File: src/rtl/cpu_pkg.sv
// Shared encodings for the CPU interrupt controller: FSM states, register map, bus width.
// Pure declarations; no latency or backpressure of its own.
package cpu_pkg;

  localparam int DATA_W = 8;

  typedef enum logic [1:0] {
    ST_IDLE    = 2'd0,
    ST_REQ     = 2'd1,
    ST_SERVICE = 2'd2
  } state_t;

  localparam logic [1:0] ADR_MASK = 2'd0;
  localparam logic [1:0] ADR_PEND = 2'd1;
  localparam logic [1:0] ADR_STAT = 2'd2;
  localparam logic [1:0] ADR_EOI  = 2'd3;

endpackage

File: src/rtl/int_prio_enc.sv
// Lowest-index-first priority encoder; purely combinational, zero latency.
// No backpressure: idx is meaningful only while vld is high.
module int_prio_enc #(
  parameter int N_SRC = 8,
  parameter int ID_W  = 3
) (
  input  logic [N_SRC-1:0] req,
  output logic [ID_W-1:0]  idx,
  output logic             vld
);

  // Scan from the top so the lowest set index is written last and wins.
  always_comb begin
    idx = '0;
    vld = 1'b0;
    for (int i = N_SRC - 1; i >= 0; i--) begin
      if (req[i]) begin
        idx = ID_W'(i);
        vld = 1'b1;
      end
    end
  end

endmodule

File: src/rtl/cpu_int_ctrl.sv
// Edge-captured, masked, lowest-index-first interrupt controller; request rises one edge after pending is set.
// Port accesses get one registered ack per strobe; the CPU holds off a request simply by not acking it.
module cpu_int_ctrl
  import cpu_pkg::*;
#(
  parameter int N_SRC = 8,
  parameter int ID_W  = 3
) (
  input  logic              clk_i,
  input  logic              rst_i,
  input  logic [N_SRC-1:0]  src_i,
  output logic              int_req_o,
  output logic [ID_W-1:0]   int_id_o,
  input  logic              int_ack_i,
  output logic              in_service_o,
  input  logic              port_stb_i,
  input  logic              port_we_i,
  input  logic [1:0]        port_adr_i,
  input  logic [DATA_W-1:0] port_dat_i,
  output logic [DATA_W-1:0] port_dat_o,
  output logic              port_ack_o
);

  state_t             state, state_nxt;
  logic [N_SRC-1:0]   src_prev;
  logic [N_SRC-1:0]   pending, pending_nxt;
  logic [N_SRC-1:0]   mask;
  logic [N_SRC-1:0]   src_edge;
  logic [N_SRC-1:0]   ack_clr;
  logic [N_SRC-1:0]   wr_clr;
  logic               req_nxt;
  logic [ID_W-1:0]    id_nxt;
  logic               svc_nxt;
  logic [ID_W-1:0]    arb_id;
  logic               arb_vld;
  logic               acc_done;
  logic               acc_fire;
  logic               wr_fire;
  logic               mask_wr;
  logic               pend_wr;
  logic               eoi_wr;
  logic [DATA_W-1:0]  stat_dat;
  logic [DATA_W-1:0]  rd_dat;

  // acc_done keeps a long strobe from earning a second ack; it clears once stb drops.
  assign acc_fire = port_stb_i & ~acc_done;
  assign wr_fire  = acc_fire & port_we_i;
  assign mask_wr  = wr_fire & (port_adr_i == ADR_MASK);
  assign pend_wr  = wr_fire & (port_adr_i == ADR_PEND);
  assign eoi_wr   = wr_fire & (port_adr_i == ADR_EOI);

  assign src_edge = src_i & ~src_prev;
  assign wr_clr   = pend_wr ? port_dat_i[N_SRC-1:0] : '0;

  int_prio_enc #(
    .N_SRC (N_SRC),
    .ID_W  (ID_W)
  ) u_prio_enc (
    .req (pending & mask),
    .idx (arb_id),
    .vld (arb_vld)
  );

  always_comb begin
    stat_dat           = '0;
    stat_dat[DATA_W-1] = in_service_o;
    stat_dat[ID_W-1:0] = int_id_o;
  end

  always_comb begin
    rd_dat = '0;
    case (port_adr_i)
      ADR_MASK: rd_dat = DATA_W'(mask);
      ADR_PEND: rd_dat = DATA_W'(pending);
      ADR_STAT: rd_dat = stat_dat;
      default:  rd_dat = '0;
    endcase
  end

  always_comb begin
    state_nxt = state;
    req_nxt   = int_req_o;
    id_nxt    = int_id_o;
    svc_nxt   = in_service_o;
    ack_clr   = '0;
    case (state)
      ST_IDLE: begin
        if (arb_vld) begin
          id_nxt    = arb_id;
          req_nxt   = 1'b1;
          state_nxt = ST_REQ;
        end
      end
      ST_REQ: begin
        // A request withdrawn by software is dropped even if the ack lands the same cycle.
        if (!mask[int_id_o] || !pending[int_id_o]) begin
          req_nxt   = 1'b0;
          state_nxt = ST_IDLE;
        end else if (int_ack_i) begin
          ack_clr[int_id_o] = 1'b1;
          req_nxt   = 1'b0;
          svc_nxt   = 1'b1;
          state_nxt = ST_SERVICE;
        end
      end
      ST_SERVICE: begin
        if (eoi_wr) begin
          svc_nxt   = 1'b0;
          state_nxt = ST_IDLE;
        end
      end
      default: begin
        req_nxt   = 1'b0;
        svc_nxt   = 1'b0;
        state_nxt = ST_IDLE;
      end
    endcase
  end

  // New edges are OR-ed in last so a set beats any same-cycle clear.
  assign pending_nxt = (pending & ~ack_clr & ~wr_clr) | src_edge;

  always_ff @(posedge clk_i or posedge rst_i) begin
    if (rst_i) begin
      state        <= ST_IDLE;
      src_prev     <= '0;
      pending      <= '0;
      mask         <= '0;
      int_req_o    <= 1'b0;
      int_id_o     <= '0;
      in_service_o <= 1'b0;
      acc_done     <= 1'b0;
      port_ack_o   <= 1'b0;
      port_dat_o   <= '0;
    end else begin
      state        <= state_nxt;
      src_prev     <= src_i;
      pending      <= pending_nxt;
      int_req_o    <= req_nxt;
      int_id_o     <= id_nxt;
      in_service_o <= svc_nxt;
      if (mask_wr) begin
        mask <= port_dat_i[N_SRC-1:0];
      end
      acc_done     <= port_stb_i & (acc_done | acc_fire);
      port_ack_o   <= acc_fire;
      port_dat_o   <= (acc_fire && !port_we_i) ? rd_dat : '0;
    end
  end

endmodule

File: config.mk
export PLATFORM = asap7
export DESIGN_NAME = cpu_int_ctrl
export DESIGN_NICKNAME = d
export VERILOG_FILES = /design/src/rtl/cpu_pkg.sv /design/src/rtl/int_prio_enc.sv /design/src/rtl/cpu_int_ctrl.sv
export SDC_FILE = /design/constraint.sdc
export NUM_CORES = 1
export LEC_CHECK = 0
export BUFFER_PORTS_ARGS = -buffer_cell BUFx2_ASAP7_75t_R
export CORE_MARGIN = 2.5
export CORE_UTILIZATION = 62
export CORNER = TC
export CTS_CLUSTER_SIZE = 40
export DETAILED_ROUTE_END_ITERATION = 12
export PLACE_DENSITY_LB_ADDON = 0.3
export SLEW_MARGIN = 15
export SYNTH_ARGS = -nofsm -noshare
export SYNTH_HDL_FRONTEND = slang
export SYNTH_SLANG_ARGS = --single-unit
File: constraint.sdc
# times in ps, capacitances in fF
create_clock -name clk_i -period 458 [get_ports clk_i]
set_input_delay 45.8 -clock clk_i [delete_from_list [all_inputs] [get_ports clk_i]]
set_output_delay 45.8 -clock clk_i [all_outputs]
set_load 2 [all_outputs]
==> flow_summary.json <==
{
  "status": "finished, final reports clean",
  "fin_crit_ps": 344,
  "grt_pass1_wl_mm": 1.05,
  "dp_slack_ps": 122,
  "cts-htree-levels": 2,
  "syn_avg_cell_area_um2": 0.146,
  "hold_violations": 0,
  "drive_gt1_share_pct": 33.8,
  "dp_hpwl_um": 506,
  "holdPathStages": 2,
  "hold_path_class": "input port to flip-flop",
  "insertion_delay_ps": 55,
  "cts_tree": "built",
  "dieArea_um2": 149,
  "cts_buffers": 5,
  "clockRootBuffer": "BUFx2",
  "postPlaceCellArea_um2": 37.0,
  "seqPwrFrac_pct": 42.3,
  "clock_skew_ps": 6.39,
  "peakVddDrop_uv": 2150,
  "final_area_um2": 38.3,
  "cp_data_required_time_ps": 492,
  "max_freq_mhz": 2910,
  "finalSetupViolCount": 0,
  "intPower_uw": 212,
  "worstHoldEndpoint": "acc_done$_DFF_PP0_",
  "cp_slowest_cell": "DFFASRHQNx1",
  "wirelength_m2_um": 222,
  "wl_m3_um": 308,
  "r2r-start": "int_id_o[0]$_DFFE_PP0P_",
  "clkTransAtPathRegs_ps": 37,
  "final_cell_mix": "BUFx2 (53), DFFASRHQNx1 (41), TIEHIx1 (41), NAND2x1 (35), INVx1 (31)",
  "crit_chain": "INVx4 > NAND2x1 > OA211x2 > OR4x1 > AND3x2 > AOI22x1",
  "max-cap-violations": 0,
  "worst_slack_ps": 114,
  "slowest_delay_ps": 130,
  "async_flop_share_pct": 100,
  "ys_ff_latch": 41,
  "grt_max_degree": 42,
  "power.switching_uw": 145,
  "regArea_um2": 15.5,
  "r2r_slack_ps": 114,
  "mostFrequentLayoutCell": "BUFx2",
  "wl_per_cell_um": 1.84,
  "tightestPinTransition_ps": 173,
  "synth_ff_type": "DFFASRHQNx1",
  "globalplace.congestion": 0.505,
  "antenna_cells": 0,
  "core_um2": 48.1,
  "m4_length_um": 95,
  "grtUsageTotal_pct": 5.41,
  "ys_warn_count": 1,
  "p_leak_uw": 0.0256,
  "grt_pass1_vias": 2109,
  "viasPerCell": 6.62,
  "total_power_uw": 357,
  "final_max_slew_viol_count": 0,
  "powerDensity_nw_per_um2": 9330,
  "yosysSeqAreaShare_pct": 48.2,
  "max_slew_margin_pct": 45.9,
  "cp_top_family": "flip-flops",
  "swShare_pct": 40.7,
  "syn_to_final_growth_pct": 18.6,
  "ant_nets": 0,
  "post-route-period-util_pct": 75.2,
  "fp-row-count": 25,
  "clkPwrFrac_pct": 13.9,
  "cts_resized": 0,
  "critPathMaxFanout": 18,
  "rsz0062_at_grt": "false",
  "reg2regPathDepth": 6,
  "die_w_um": 12.2,
  "drc": 0,
  "endpoint_kind": "flip-flop",
  "drt_iter0_drc": 49,
  "fin_setup_tns_ps": 0,
  "die_h_um": 12.2,
  "overflow": 0,
  "synth.distinct_cells": 30,
  "cts.sinks": 41,
  "first_pass_iters": 3,
  "critPathLaunch": "int_id_o[0]$_DFFE_PP0P_",
  "ios": 37,
  "io_buffers": 36,
  "routed_wirelength_um": 654,
  "criticalPathCategory": "flip-flop to flip-flop",
  "synth_area_um2": 32.3,
  "multi_input_area_um2": 13.8,
  "start_util_pct": 67.1,
  "fin_nets": 327,
  "num-fill-cells": 255,
  "min-delay-start": "port_stb_i",
  "cts.path.max_buffers": 2,
  "vias": 2351,
  "r2r_end": "pending[7]$_DFF_PP0_",
  "worst-path-buf-inv": 1,
  "start_kind": "flip-flop",
  "syn_inst": 221,
  "power_frac_comb_pct": 43.8,
  "cp.arrival_ps": 378
}
[layout make-up]
class                      count  share of cell area, %
tie                           41                   4.69
multi-input combinational    135                   36.0
inverter                      34                   4.53
timing repair buffer          46                   8.80
tap                           50                   3.81
clock buffer                   8                   1.52
sequential                    41                   40.6
[worst max path at each step]
stage / endpoint / cells past startpoint / slack [ps]
floorplan: pending[1]$_DFF_PP0_ / 7 / 185
detailed placement: pending[7]$_DFF_PP0_ / 6 / 122
finish: pending[7]$_DFF_PP0_ / 6 / 114
CTS: pending[7]$_DFF_PP0_ / 6 / 119
global route: pending[4]$_DFF_PP0_ / 6 / 109
global placement: pending[2]$_DFF_PP0_ / 6 / 129
[synth_stat cells, drive strengths merged (6+ instances only)]
cell type | count | share of area (%)
DFFASRHQN | 41 | 48
NAND2 | 35 | 9.5
INV | 34 | 5.4
AO21 | 15 | 4.2
OA21 | 15 | 4.7
OA211 | 13 | 4.7
BUF | 10 | 3.6
AND2 | 9 | 2.6
AND4 | 8 | 2.5
AND3 | 6 | 1.7
AOI22 | 6 | 2.7
[through the flow]
| stage | hold slack [ps] | util [%] | instances |
|---|---|---|---|
| floorplan | 35.4 | - | 261 |
| global placement | 52.8 | 77.0 | 338 |
| detailed placement | 52.9 | 77.0 | 338 |
| CTS | 4.27 | 79.5 | 355 |
| global route | 0.715 | 79.5 | 355 |
| finish | 4.01 | 79.5 | 355 |
[kinds of logic after synthesis]
kind of cell,after synthesis,share of synthesized area [%]
AO/OA/AOI/OAI,62,21.7
AND/OR/NAND/NOR,73,21.0
buffers and inverters,44,8.95
flip-flops,41,48.2
other,1,0.136
[worst reg2reg max path, stage delays in order (launching register included)]
cell and delay [ps]:
DFFASRHQNx1 130, INVx4 38, NAND2x1 12, OA211x2 36
OR4x1 48, AND3x2 38, AOI22x1 22
[per-layer routing]
metal	track usage (%)	part of all wire, %
M2	10.9	34
M4	2.90	15
M3	10.6	47
M5	2.01	4.3
M7	0	0
M6	0	0
[power groups by stage]
stage	sequential, uW	combinational (uW)	clock, uW
floorplan	136	159	0
global placement	154	151	0
detailed placement	154	154	0
CTS	150	156	50.1
global route	152	163	53.3
finish	151	156	49.6
[repair_timing]
| action | in CTS | in global routing |
|---|---|---|
| setup buffers | 0 | 0 |
| endpoints found under the hold margin | 9 | 0 |
| hold buffers | 9 | 0 |
[registers in the layout, summed over array words and instances (netlist names)]
name	cells
acc_done	1
in_service_o	1
int_id_o	3
int_req_o	1
mask	8
pending	8
port_ack_o	1
port_dat_o	8
src_prev	8
state	2
Note: power is estimated with default switching activity, not from simulation.
